==> src/rtl/add_unit_sched_pkg.sv <==
`default_nettype none
// ============================================================================
// Module      : add_unit_sched_pkg
// Description : Shared types, defaults and round-robin helper for the adder
//               unit scheduler.
// Revision    : 1.0 - initial release
// ============================================================================
package add_unit_sched_pkg;

    localparam int c_n_default       = 4;
    localparam int c_w_default       = 4;
    localparam int c_timeout_default = 15;

    typedef logic [1:0] state_t;

    localparam state_t c_idle  = 2'd0;
    localparam state_t c_issue = 2'd1;
    localparam state_t c_run   = 2'd2;
    localparam state_t c_done  = 2'd3;

    // Index following idx in a ring of n requesters.
    function automatic int rr_next(input int idx, input int n);
        return (idx + 1 >= n) ? 0 : idx + 1;
    endfunction

endpackage
`default_nettype wire

==> src/rtl/add_unit_sched_rr_arbiter.sv <==
`default_nettype none
// ============================================================================
// Module      : rr_arbiter
// Description : Combinational round-robin pick: first active request at or
//               after ptr, wrapping modulo N.
// Revision    : 1.0 - initial release
// ============================================================================
module rr_arbiter #(
    parameter int N  = 4,
    parameter int IW = (N > 1) ? $clog2(N) : 1
) (
    input  logic [N-1:0]  req,
    input  logic [IW-1:0] ptr,
    output logic          any_req,
    output logic [IW-1:0] winner
);

    int          w_pos;
    logic [IW-1:0] w_sel;
    logic        w_found;

    assign any_req = |req;

    always_comb begin
        w_pos   = 0;
        w_sel   = '0;
        w_found = 1'b0;
        winner  = '0;
        for (int k = 0; k < N; k++) begin
            w_pos = int'(ptr) + k;
            if (w_pos >= N) begin
                w_pos = w_pos - N;
            end
            w_sel = IW'(w_pos);
            if (!w_found && req[w_sel]) begin
                w_found = 1'b1;
                winner  = w_sel;
            end
        end
    end

endmodule
`default_nettype wire

==> src/rtl/add_unit_sched.sv <==
`default_nettype none
// ============================================================================
// Module      : add_unit_sched
// Description : Round-robin scheduler sharing one req/busy adder unit among
//               N requesters; returns each result with a one-cycle ack.
// Revision    : 1.0 - initial release
// ============================================================================
module add_unit_sched
    import add_unit_sched_pkg::*;
#(
    parameter int N       = c_n_default,
    parameter int W       = c_w_default,
    parameter int TIMEOUT = c_timeout_default
) (
    input  logic                              clk,
    input  logic                              rst,
    input  logic [N-1:0]                      req,
    input  logic [N*W-1:0]                    a_in,
    input  logic [N*W-1:0]                    b_in,
    output logic [N-1:0]                      ack,
    output logic [W-1:0]                      c_out,
    output logic                              err,
    output logic [((N > 1) ? $clog2(N) : 1)-1:0] err_id,
    output logic                              unit_req,
    output logic [W-1:0]                      unit_a,
    output logic [W-1:0]                      unit_b,
    input  logic                              unit_busy,
    input  logic [W-1:0]                      unit_c
);

    localparam int IW = (N > 1) ? $clog2(N) : 1;

    state_t        r_state;
    state_t        w_state_nxt;
    logic [IW-1:0] r_ptr;
    logic [IW-1:0] r_grant;
    logic [7:0]    r_tmo_cnt;
    logic [N-1:0]  r_ack;
    logic [W-1:0]  r_c_out;
    logic          r_err;
    logic [IW-1:0] r_err_id;
    logic          r_unit_req;
    logic [W-1:0]  r_unit_a;
    logic [W-1:0]  r_unit_b;

    logic          w_any_req;
    logic [IW-1:0] w_winner;
    logic [W-1:0]  w_a;
    logic [W-1:0]  w_b;
    logic          w_win;
    logic          w_tmo;
    logic          w_done;
    logic [IW-1:0] w_ptr_nxt;

    rr_arbiter #(
        .N  (N),
        .IW (IW)
    ) u_arb (
        .req     (req),
        .ptr     (r_ptr),
        .any_req (w_any_req),
        .winner  (w_winner)
    );

    always_comb begin
        w_a = '0;
        w_b = '0;
        for (int i = 0; i < N; i++) begin
            if (w_winner == IW'(i)) begin
                w_a = a_in[i*W +: W];
                w_b = b_in[i*W +: W];
            end
        end
    end

    // A stale or foreign busy holds off arbitration entirely.
    assign w_win     = (r_state == c_idle) && w_any_req && !unit_busy;
    assign w_tmo     = (r_state == c_issue) && !unit_busy &&
                       (r_tmo_cnt == 8'(TIMEOUT - 1));
    assign w_done    = (r_state == c_run) && !unit_busy;
    assign w_ptr_nxt = IW'(rr_next(int'(r_grant), N));

    always_ff @(posedge clk) begin
        if (rst) begin
            r_state <= c_idle;
        end else begin
            r_state <= w_state_nxt;
        end
    end

    always_comb begin
        w_state_nxt = r_state;
        case (r_state)
            c_idle:  if (w_win) w_state_nxt = c_issue;
            c_issue: begin
                if (unit_busy) begin
                    w_state_nxt = c_run;
                end else if (w_tmo) begin
                    w_state_nxt = c_idle;
                end
            end
            c_run:   if (w_done) w_state_nxt = c_done;
            c_done:  w_state_nxt = c_idle;
            default: w_state_nxt = c_idle;
        endcase
    end

    always_ff @(posedge clk) begin
        if (rst) begin
            r_ptr      <= '0;
            r_grant    <= '0;
            r_tmo_cnt  <= '0;
            r_ack      <= '0;
            r_c_out    <= '0;
            r_err      <= 1'b0;
            r_err_id   <= '0;
            r_unit_req <= 1'b0;
            r_unit_a   <= '0;
            r_unit_b   <= '0;
        end else begin
            r_ack <= '0;
            r_err <= 1'b0;
            case (r_state)
                c_idle: begin
                    if (w_win) begin
                        r_grant    <= w_winner;
                        r_unit_a   <= w_a;
                        r_unit_b   <= w_b;
                        r_tmo_cnt  <= '0;
                        r_unit_req <= 1'b1;
                    end
                end
                c_issue: begin
                    if (unit_busy) begin
                        r_unit_req <= 1'b0;
                    end else begin
                        r_tmo_cnt <= r_tmo_cnt + 8'd1;
                        if (w_tmo) begin
                            r_unit_req <= 1'b0;
                            r_err      <= 1'b1;
                            r_err_id   <= r_grant;
                            r_ptr      <= w_ptr_nxt;
                        end
                    end
                end
                c_run: begin
                    if (w_done) begin
                        r_c_out        <= unit_c;
                        r_ack[r_grant] <= 1'b1;
                        r_ptr          <= w_ptr_nxt;
                    end
                end
                default: ;
            endcase
        end
    end

    assign ack      = r_ack;
    assign c_out    = r_c_out;
    assign err      = r_err;
    assign err_id   = r_err_id;
    assign unit_req = r_unit_req;
    assign unit_a   = r_unit_a;
    assign unit_b   = r_unit_b;

endmodule
`default_nettype wire

==> config.mk <==
export PLATFORM = ihp-sg13g2
export DESIGN_NAME = add_unit_sched
export DESIGN_NICKNAME = d
export VERILOG_FILES = /design/src/rtl/add_unit_sched_pkg.sv /design/src/rtl/add_unit_sched_rr_arbiter.sv /design/src/rtl/add_unit_sched.sv
export SDC_FILE = /design/constraint.sdc
export NUM_CORES = 1
export LEC_CHECK = 0
export BUFFER_PORTS_ARGS = -buffer_cell sg13g2_buf_2
export CORE_MARGIN = 20
export CORE_UTILIZATION = 46
export CTS_CLUSTER_SIZE = 5
export DETAILED_ROUTE_END_ITERATION = 12
export HOLD_SLACK_MARGIN = 0.1
export PLACE_DENSITY = 0.7
export SYNTH_ARGS = -nofsm -noshare
export SYNTH_HDL_FRONTEND = slang
export SYNTH_SLANG_ARGS = --single-unit
==> constraint.sdc <==
create_clock -name clk -period 1.17 [get_ports clk]
set_clock_uncertainty 0.05 [all_clocks]
set_input_delay 0.0585 -clock clk [delete_from_list [all_inputs] [get_ports clk]]
set_output_delay 0.0585 -clock clk [all_outputs]
set_load 0.1 [all_outputs]
==> results.txt, run 1 <==
----------------------------------------------------
[Clock tree]
  Clock tree sinks ... 34
  Maximum clock path buffer count ... 2
  H-tree depth ... 3
  Clock root buffer master ... buf_4
  Clk slew on worst S/H paths ... 40 ps
  Clock buffer count from CTS ... 9
  Insertion delay of the later-clocked pin in the worst-skew pair ... 230 ps
  TritonCTS clock tree ... done

[STA]
  Hold Fails Final Rpt ... 0
  Crit share post-route ... 0.9705
  Transition time at the pin with the least slew margin ... 344.4 ps
  Clock period minus worst slack ... 1136 ps
  Maximum clock rate ... 880.6 MHz
  Smallest setup slack after layout ... 34.46 ps
  Slew HR ... 0.8626
  Hold slack final ... 215.6 ps
  Max-fanout violation count ... 0
  Setup violators final ... 0
  Final Max Slew Viols ... 0
  Total negative slack for setup checks ... 0 ps

[Placement]
  HPWL after DPL ... 5.854 mm
  Placed instance area ... 4380 um2
  Placement-stage worst setup slack ... -45.75 ps
  RePlAce Congestion ... 0.4845
  Number of instances in the placed design ... 337
  Number of port buffers ... 62

[Finish]
  Fillcell total ... 333
  Layout cell share with drive strength beyond 1 ... 0.2298
  Final standard cell utilization of the core ... 0.7320
  Count of placed standard cells in the final layout, fillers left out ... 396
  Net total in the final layout ... 435
  Count of antenna diodes in the layout ... 0
  Post-route standard cell area excluding fillers ... 5289 um2
  Area Overhead vs Synth ... 51.51%

[Floorplan]
  Die Area ... 16160 um2
  Die Span X ... 127.1 um
  Starting density of the core ... 0.4832
  Die span in y ... 127.1 um
  Core area ... 7225 um2
  Tap Cells ... 0
  Placement row count ... 22
  Number of top-level design ports ... 63

[Drt]
  Number of detailed-route iterations in the first pass ... 4
  Avg WL per Cell ... 22.45 um
  Via count ... 2108
  Total DRC errors in the routed layout ... 0
  Routed Antenna Nets ... 0
  Aggregate routed wire length ... 8.889 mm
  First-iteration detailed-routing DRC count ... 124
  Via/cell ratio ... 5.323

[Synth]
  Yosys warns ... 1
  Avg Synthesized Cell Area ... 15.24 um2
  Synth Cell Area ... 3491 um2
  Most used flip-flop cell after synthesis ... dfrbpq_1
  Number of storage elements in the synthesis netlist ... 34
  Netlist cell types ... 30
  Seq/Total Area, Yosys ... 0.4771
  Number of cells produced by synthesis ... 229

[Global route]
  Tot GR Track Use ... 0.07464
  Number of global-route vias before repair ... 2020
  Maximum number of pins on one net before global-route repair ... 9
  Overflow left after global routing ... 0
  First-pass GRT wire length ... 12.90 mm
  Number of antenna violations at the first check in global routing ... 0

[Outcome]
  Outcome ... complete, no violations

[Critical path]
  Register-to-Register Path Depth ... 7
  Required time reported for the critical path endpoint ... 1230 ps
  Setup slack on the worst flop-to-flop path ... 30 ps
  CP endpoint kind ... flip-flop
  Maximum fanout encountered on the critical timing path ... 7
  CP Launch Point ... r_ptr[0]
  Startpoint-to-endpoint class of the critical path ... flip-flop to flip-flop
  Startpoint type of the worst setup path ... flip-flop
  Startpoint of the worst-slack reg-to-reg timing path ... r_ptr[0]
  Critical Path End ... unit_b[1]
  Arr. time, crit path ... 1190 ps
  Reg-to-reg endpoint ... unit_b[1]

[Power]
  Part of the total power dissipated in sequential elements ... 0.614
  Fraction of power spent switching nets ... 0.2072
  Portion of total power attributed to combinational logic ... 0.166
  Leak pwr ... 161.1 nW
  Design internal power ... 2.111 mW
  Overall power of the completed layout ... 2.663 mW
  Clock group share of total power ... 0.219
  Switching pwr ... 551.8 uW
  Worst IR drop on VDD ... 5.213 mV
  Power density over the cells ... 503.5 nW/um2

[Flow run]
  Count of max-cap constraint violations ... 0

[Worst hold path]
  Path class of the lowest-slack min-delay path ... input pin to flip-flop

----------------------------------------------------
[registers in the layout, summed over array words and instances, names as in the netlist, 2 cells and up]
| signal | count |
|---|---|
| unit_a | 4 |
| c_out | 4 |
| r_state | 2 |
| r_ptr | 2 |
| unit_b | 4 |
| ack | 4 |
| err_id | 2 |
| r_grant | 2 |
| r_tmo_cnt | 8 |
[cell type report]
class	count	area, um2	area share
multi-input cells	169	1660	0.3139
repair buffers	128	1466	0.2772
inverters	16	87.09	0.01647
clock buffers	9	130.6	0.02470
flip-flops and latches	34	1666	0.3149
clock inverters	6	32.66	0.006175
tie cells	34	246.8	0.04666
[Yosys cell counts (2+ instances only)]
cell type	count	area (um2)
nor3_1	7	63.50
xnor2_1	2	29.03
buf_2	3	27.22
nor3_2	2	32.66
nor2b_1	4	36.29
buf_1	5	36.29
nor4_2	2	43.55
or4_1	2	29.03
nor4_1	2	21.77
nor2_1	14	101.6
dfrbpq_1	34	1666
nand2_1	29	210.5
o21ai_1	20	181.4
or2_1	3	27.22
nand2b_1	6	54.43
and3_1	9	114.3
nand3_1	22	199.6
a21o_1	8	101.6
xor2_1	5	72.58
inv_1	16	87.09
a21oi_1	24	217.7
a221oi_1	2	29.03
[layout by cell type, fill, tap and decap left out, types with 3 or more instances in the layout]
master and n:
nand3_1 22, nor2b_1 4, nor2_1 14, a21o_1 8
or2_1 3, dfrbpq_1 34, buf_4 12, a21oi_1 24
inv_1 22, and3_1 9, nand2_1 29, buf_1 17
nor3_1 5, dlygate4sd3_1 38, tiehi 34, buf_2 67
buf_8 3, nand2b_1 6, o21ai_1 20, nor3_2 4
xor2_1 5
[what timing repair did]
item	in CTS	in global routing
endpoints found under the setup margin	8	5
gates resized for setup	0	9
hold buffers	38	0
hold endpoints to repair	21	0
setup buffers	1	6
pin swaps	1	3
[worst min path at each step]
stage,start,to,slack (ps),cells past startpoint
2_1_floorplan,unit_c[0],c_out[0],110,2
3_3_place_gp,unit_c[3],c_out[3],180,3
3_5_place_dp,unit_c[3],c_out[3],190,3
4_1_cts,req[1],r_grant[1],190,6
5_1_grt,req[3],r_grant[1],230,6
6_report,req[3],r_grant[1],220,6
[logic make-up after synthesis]
kind of cell | count (synthesis) | synth area share
DFF | 34 | 0.4771
and+or+nand+nor | 107 | 0.2848
AOI/OAI and AO/OA | 54 | 0.1518
other | 1 | 0.002079
muxes | 1 | 0.005198
xor gates and xnor gates | 7 | 0.02911
buffers and inverters | 25 | 0.04990
[power by group through the flow]
| stage | clock, mW | combinational (mW) | sequential (mW) |
|---|---|---|---|
| 2_1_floorplan | 0 | 0.127 | 1.75 |
| 3_3_place_gp | 0 | 0.332 | 1.65 |
| 3_5_place_dp | 0 | 0.335 | 1.65 |
| 4_1_cts | 0.599 | 0.414 | 1.64 |
| 5_1_grt | 0.638 | 0.472 | 1.64 |
| 6_report | 0.584 | 0.443 | 1.64 |
[worst max-delay path: stages (launching register included)]
cell and delay, ps:
dfrbpq_1 210, nor2b_1 60, or4_1 210, buf_4 100, buf_8 80, and3_1 90, o21ai_1 120, nand3_1 90
[per-layer routing]
layer	vias to the layer above	routed length [um]	global-route usage
Metal5	-	0	0
Metal4	0	611	0.01685
Metal3	73	3044	0.09541
Metal2	922	5233	0.2025
Metal1	1113	-	-
(Power assumes the default switching activity.)
==> run 2, diff against run 1 <==
MAX_ROUTING_LAYER = Metal4   (was unset)
==> results.txt, run 2 (synthesized netlist as in run 1, its figures left out) <==
----------------------------------------------------
[Outcome]
  Outcome ... complete, no violations

[STA]
  Clock period minus worst slack ... 1138 ps (+2.617 ps)
  Final Max Slew Viols ... 0 (unchanged)
  Crit share post-route ... 0.9728 (+0.002236)
  Setup violators final ... 0 (unchanged)
  Slew HR ... 0.8787 (+0.01610)
  Total negative slack for setup checks ... 0 ps (unchanged)
  Maximum clock rate ... 878.6 MHz (-0.23%)
  Max-fanout violation count ... 0 (unchanged)
  Transition time at the pin with the least slew margin ... 304.1 ps (-40.36 ps)
  Hold Fails Final Rpt ... 0 (unchanged)

[Critical path]
  Critical path's top delay family ... simple AND/OR/NAND/NOR gates
  Arr. time, crit path ... 1200 ps (about the same)
  Maximum fanout encountered on the critical timing path ... 7 (unchanged)
  Crit-path slowest cell ... dfrbpq_1
  Setup slack on the worst flop-to-flop path ... 30 ps (about the same)
  Startpoint type of the worst setup path ... flip-flop
  Cell-by-cell trace of the critical path ... nor2b_1 > or4_1 > buf_4 > buf_8 > and3_1 > o21ai_1 > nand3_1
  Register-to-Register Path Depth ... 7 (unchanged)
  Max stage delay on crit path ... 210 ps (about the same)
  Required time reported for the critical path endpoint ... 1230 ps (about the same)
  CP endpoint kind ... flip-flop
  Buffers plus inverters on the worst setup path ... 2 (unchanged)
  Reg-to-reg endpoint ... unit_b[1]
  Startpoint of the worst-slack reg-to-reg timing path ... r_ptr[0]
  Startpoint-to-endpoint class of the critical path ... flip-flop to flip-flop

[Drt]
  First-iteration detailed-routing DRC count ... 122 (-1.6%)
  Routed Antenna Nets ... 0 (unchanged)
  Avg WL per Cell ... 22.21 um (-1.0%)
  Number of detailed-route iterations in the first pass ... 4 (unchanged)
  Aggregate routed wire length ... 8.730 mm (-1.8%)
  Via count ... 2095 (-0.62%)
  Total DRC errors in the routed layout ... 0 (unchanged)
  Via/cell ratio ... 5.331 (+0.14%)

[Worst hold path]
  Hold path endpoint ... r_grant[1]
  Path class of the lowest-slack min-delay path ... input pin to flip-flop
  Depth of the worst hold-timing path ... 6 (unchanged)
  Min-Delay Startpoint ... req[3]

[Clock tree]
  Clk slew on worst S/H paths ... 40 ps (about the same)
  Maximum clock path buffer count ... 2 (unchanged)
  Clock buffer count from CTS ... 9 (unchanged)
  Clock root buffer master ... buf_4
  H-tree depth ... 3 (unchanged)
  Insertion delay of the later-clocked pin in the worst-skew pair ... 230 ps (about the same)
  Clock tree sinks ... 34 (unchanged)
  TritonCTS clock tree ... done

[Finish]
  Area Overhead vs Synth ... 50.68%
  Final standard cell utilization of the core ... 0.7280 (-0.004018)
  Count of antenna diodes in the layout ... 0 (unchanged)
  Register bank with the most flops ... r_tmo_cnt
  Post-route standard cell area excluding fillers ... 5260 um2 (-0.55%)
  Most common cell after layout, fill and taps aside ... buf_2
  Layout cell share with drive strength beyond 1 ... 0.2290 (-0.0007903)
  Area occupied by multi-input gates ... 1653 um2 (-0.44%)
  Net total in the final layout ... 432 (-0.69%)
  Commonest cells after routing, fill and taps aside ... 67 x buf_2, 38 x dlygate4sd3_1, 34 x dfrbpq_1, 34 x tiehi, 29 x nand2_1
  Register area ... 1666 um2 (unchanged)
  Fillcell total ... 340 (+2.1%)
  Number of flip-flops under the largest register name ... 8 (unchanged)

[Global route]
  Overflow left after global routing ... 0 (unchanged)
  First-pass GRT wire length ... 12.95 mm (+0.44%)
  Tot GR Track Use ... 0.1047 (+0.03007)
  Number of antenna violations at the first check in global routing ... 0 (unchanged)
  Number of global-route vias before repair ... 2019 (-0.050%)
  Maximum number of pins on one net before global-route repair ... 9 (unchanged)

[Placement]
  HPWL after DPL ... 5.854 mm (unchanged)
  RePlAce Congestion ... 0.5958 (+23%)
  Number of port buffers ... 62 (unchanged)
  Placed instance area ... 4380 um2 (unchanged)

[Floorplan]
  Tap Cells ... 0 (unchanged)
  Die Area ... 16160 um2 (unchanged)
  Number of top-level design ports ... 63 (unchanged)
  Core area ... 7225 um2 (unchanged)
  Die span in y ... 127.1 um (unchanged)
  Placement row count ... 22 (unchanged)
  Starting density of the core ... 0.4832 (unchanged)
  Die Span X ... 127.1 um (unchanged)

[Power]
  Worst IR drop on VDD ... 5.216 mV (about the same)
  Power density over the cells ... 506.4 nW/um2 (+0.56%)
  Leak pwr ... 161.2 nW (about the same)

[Flow run]
  Count of max-cap constraint violations ... 0 (unchanged)

----------------------------------------------------
[run 2: cell count changes in the layout (fill, tap and decap cells not counted)]
cell,previous run,this run
nor3_1,5,6
nor3_2,4,3
buf_1,17,14
[run 2: worst register-to-register path: stages (launching register included)]
cell	delay [ps]
dfrbpq_1	210
nor2b_1	60
or4_1	210
buf_4	100
buf_8	90
and3_1	90
o21ai_1	110
nand3_1	90
[run 2: final cells by class]
cell class / count / area share
flip-flops and latches: 34 / 0.3167
multi-input cells: 169 / 0.3142
repair buffers: 125 / 0.2746
tie cells: 34 / 0.04691
clock buffers: 9 / 0.02484
inverters: 16 / 0.01656
clock inverters: 6 / 0.006209
[run 2: worst max path at each step]
stage,from,endpoint,slack (ps),cells past startpoint
2_1_floorplan,r_ptr[1],unit_a[0],100,7
3_3_place_gp,req[2],unit_b[3],3,7
6_report,r_ptr[0],unit_b[1],30,7
5_1_grt,r_ptr[0],unit_b[1],-20,7
3_5_place_dp,req[2],unit_a[1],-50,7
4_1_cts,r_state[1],r_tmo_cnt[3],50,5
[run 2: per-stage QoR]
step / worst slack, ps / power (mW) / std cells / hold WS, ps
3_3_place_gp: 3.346 / 1.985 / 337 / 178.6
5_1_grt: -22.45 / 2.749 / 393 / 226.8
4_1_cts: 49.03 / 2.648 / 391 / 191.9
6_report: 31.84 / 2.663 / 393 / 214.1
3_5_place_dp: -45.75 / 1.989 / 337 / 187.8
2_1_floorplan: 103.1 / 1.878 / 262 / 114.3
[run 2: what timing repair did]
action / CTS / global route
pin swaps: 1 / 4
setup endpoints to repair: 8 / 6
endpoints found under the hold margin: 21 / 0
resized for setup: 0 / 8
setup buffers: 1 / 3
hold buffers: 38 / 0
[run 2: where the power goes]
part	switching, mW	internal [mW]
Sequential	0.0171	1.62
Clock	0.288	0.297
Combinational	0.247	0.195
[run 2: per-layer routing]
layer	global-route usage	wire, um	vias to the layer above
Metal3	0.09541	3047	67
Metal4	0.01153	623	0
Metal1	-	-	1105
Metal2	0.2102	5059	923
Metal5	-	0	-
==> run 3, diff against run 2 <==
ABC_AREA = 1   (was unset)
==> results.txt, run 3 <==
----------------------------------------------------
[Floorplan]
  Placement row count ... 23 (+4.5%)
  Die span in y ... 129.7 um (+2.0%)
  Die Span X ... 129.7 um (+2.0%)
  Core area ... 7762 um2 (+7.4%)
  Die Area ... 16820 um2 (+4.1%)
  Starting density of the core ... 0.4769 (-0.006316)
  Tap Cells ... 0 (unchanged)
  Number of top-level design ports ... 63 (unchanged)

[Clock tree]
  Clk slew on worst S/H paths ... 40 ps (about the same)
  Clock root buffer master ... buf_4
  Clock buffer count from CTS ... 9 (unchanged)
  H-tree depth ... 3 (unchanged)
  Clock tree sinks ... 34 (unchanged)
  Maximum clock path buffer count ... 2 (unchanged)
  Insertion delay of the later-clocked pin in the worst-skew pair ... 230 ps (about the same)
  TritonCTS clock tree ... done

[Worst hold path]
  Min-Delay Startpoint ... b_in[14]
  Path class of the lowest-slack min-delay path ... input pin to flip-flop

[Critical path]
  Startpoint type of the worst setup path ... flip-flop
  Arr. time, crit path ... 1430 ps (+230 ps)
  CP Launch Point ... r_ptr[0]
  Cell-by-cell trace of the critical path ... buf_2 > xor2_1 > nand2_2 > nand3_1 > nand2_2 > nand2_2 > nand2_2 > nor2_2 > buf_8 > a21oi_1 > nor2b_2 > nor2_2
  Setup slack on the worst flop-to-flop path ... -210 ps (-240 ps)
  Startpoint of the worst-slack reg-to-reg timing path ... r_ptr[0]
  Library cell appearing most often on the critical path ... nand2_2
  CP endpoint kind ... flip-flop
  Startpoint-to-endpoint class of the critical path ... flip-flop to flip-flop
  Required time reported for the critical path endpoint ... 1220 ps (about the same)
  Max stage delay on crit path ... 200 ps (about the same)
  Crit-path slowest cell ... dfrbpq_2
  Maximum fanout encountered on the critical timing path ... 8 (+1)

[STA]
  Setup violators final ... 9 (+9)
  Transition time at the pin with the least slew margin ... 223.7 ps (-80.39 ps)
  Slew HR ... 0.9108 (+0.03206)
  Smallest setup slack after layout ... -208.9 ps (-240.7 ps)
  Setup repair after global routing missed its margin ... true
  Max-fanout violation count ... 0 (unchanged)
  Hold Fails Final Rpt ... 0 (unchanged)
  Final Max Slew Viols ... 0 (unchanged)
  Maximum clock rate ... 725.2 MHz (-17%)
  Total negative slack for setup checks ... -1456 ps (-1456 ps)
  Clock period minus worst slack ... 1379 ps (+240.7 ps)
  Crit share post-route ... 1.179 (+0.2057)

[Drt]
  Via/cell ratio ... 5.053 (-5.2%)
  Total DRC errors in the routed layout ... 0 (unchanged)
  First-iteration detailed-routing DRC count ... 201 (+65%)
  Aggregate routed wire length ... 8.963 mm (+2.7%)
  WL Metal3 ... 3.589 mm (+18%)
  Wl on Metal2 ... 5.080 mm (+0.42%)
  Number of detailed-route iterations in the first pass ... 4 (unchanged)
  Routed Antenna Nets ... 0 (unchanged)
  Avg WL per Cell ... 20.60 um (-7.2%)
  Amount of wire on Metal4 after detailed routing ... 294 um (-53%)
  Via count ... 2198 (+4.9%)

[Finish]
  Register bank with the most flops ... r_tmo_cnt
  Commonest cells after routing, fill and taps aside ... 65 x buf_2, 34 x tiehi, 34 x dlygate4sd3_1, 33 x inv_1, 32 x dfrbpq_1
  Post-route standard cell area excluding fillers ... 5545 um2 (+5.4%)
  Layout cell share with drive strength beyond 1 ... 0.3172 (+0.08823)
  Area Overhead vs Synth ... 49.80%
  Most common cell after layout, fill and taps aside ... buf_2
  Number of flip-flops under the largest register name ... 8 (unchanged)
  Net total in the final layout ... 474 (+9.7%)
  Count of antenna diodes in the layout ... 0 (unchanged)

[Outcome]
  Outcome ... complete, but fails checks
  Violated checks ... negative setup slack

[Synth]
  Synth Cell Area ... 3701 um2 (+6.0%)
  Compound-Gate Fraction of Synth Area ... 0.1108 (-0.04099)
  Most frequent cells after synthesis ... 41 x nand2_1, 34 x dfrbpq_1, 27 x inv_1, 27 x nor2_1, 26 x a21oi_1
  Dominant cell type by area after synthesis ... dfrbpq_1
  Leading cell type by number of instances after synthesis ... nand2_1
  Basic-gate share of the synthesized area counting and, or, nand and nor cells ... 0.3456 (+0.06077)
  Area share of the largest cell type after synthesis ... 0.4500 (-0.02713)
  Seq/Total Area, Yosys ... 0.4500 (-0.02713)
  Yosys warns ... 1 (unchanged)
  Largest family of logic cells by synthesized area ... simple AND/OR/NAND/NOR gates
  Multiplexer area fraction after synthesis ... 0 (-0.005198)
  Number of cells produced by synthesis ... 266 (+16%)
  Number of storage elements in the synthesis netlist ... 34 (unchanged)
  Xor-xnor portion of the synthesized cell area ... 0.01176 (-0.01734)
  Avg Synthesized Cell Area ... 13.91 um2 (-8.7%)
  Most used flip-flop cell after synthesis ... dfrbpq_1
  Top cells by area in the synthesized netlist ... dfrbpq_1 45%, nand2_1 8.0%, a21oi_1 6.4%
  Netlist cell types ... 27 (-10%)

[Power]
  Worst IR drop on VDD ... 6.314 mV (+21%)
  Leak pwr ... 179.4 nW (+11%)
  Power density over the cells ... 555.4 nW/um2 (+9.7%)

[Flow run]
  Count of max-cap constraint violations ... 0 (unchanged)

[Placement]
  HPWL after DPL ... 6.219 mm (+6.2%)
  Number of port buffers ... 62 (unchanged)
  Placed instance area ... 4609 um2 (+5.2%)
  Placement-stage worst setup slack ... -188.5 ps (-142.7 ps)
  RePlAce Congestion ... 0.7130 (+20%)

[Global route]
  Number of global-route vias before repair ... 2253 (+12%)
  Maximum number of pins on one net before global-route repair ... 9 (unchanged)
  Overflow left after global routing ... 0 (unchanged)
  Number of antenna violations at the first check in global routing ... 0 (unchanged)
  Tot GR Track Use ... 0.1026 (-0.002079)
  First-pass GRT wire length ... 13.95 mm (+7.7%)

----------------------------------------------------
==> run 3: layer usage <==
metal   share of wire  vias to the layer above  track usage
Metal5              0                        -            -
Metal4          0.033                        0            0
Metal3           0.40                       58       0.1033
Metal2           0.57                      954       0.2043
Metal1              -                     1186            -
==> run 3: area by class of cell <==
class	instances	area, um2
multi-input combinational	195	1833
fill	384	2217
inverter	30	179.6
tie	34	246.8
clock buffer	9	130.6
timing repair buffer	127	1453
sequential	34	1669
clock inverter	6	32.66
==> run 3: power by group <==
group	switching (mW)	internal (mW)
sequential	0.0315	1.66
combinational	0.479	0.317
clock	0.291	0.297
total	0.801	2.28
==> run 3: path summary, 6_finish.rpt <==
| kind | end | cells past startpoint |
|---|---|---|
| worst min-delay path | unit_b[2] | 5 |
| worst max register to register | unit_a[1] | 12 |
| worst max-delay path | unit_a[1] | 12 |
| worst min register to register | ack[1] | 1 |
==> run 3: cell families after synthesis <==
group | count (synthesis)
simple gates | 147
compound gates | 45
buf+inv | 36
flops | 34
xor+xnor | 3
other cells | 1
==> run 3: critical path, delay by kind of cell (launching register included) <==
| family | cells | cell delay [ps] |
|---|---|---|
| compound gates | 1 | 60 |
| xor+xnor | 1 | 130 |
| buf+inv | 2 | 200 |
| flops | 1 | 200 |
| simple gates | 8 | 620 |
==> run 3: what timing repair did <==
action	in CTS	in global routing
resized for setup	4	23
setup buffers	2	3
hold buffers	34	0
setup endpoints to repair	9	22
hold endpoints to repair	21	0
pin swaps	3	7
==> run 3: stage by stage <==
step                  util  power, mW  hold WS, ps  cells
floorplan                -      2.175        107.9    299
global placement    0.5937      2.338        168.1    381
detailed placement  0.5937      2.344        172.9    381
CTS                 0.6957      3.028        102.1    432
global route        0.7144      3.204        115.9    435
finish              0.7144      3.080        110.1    435
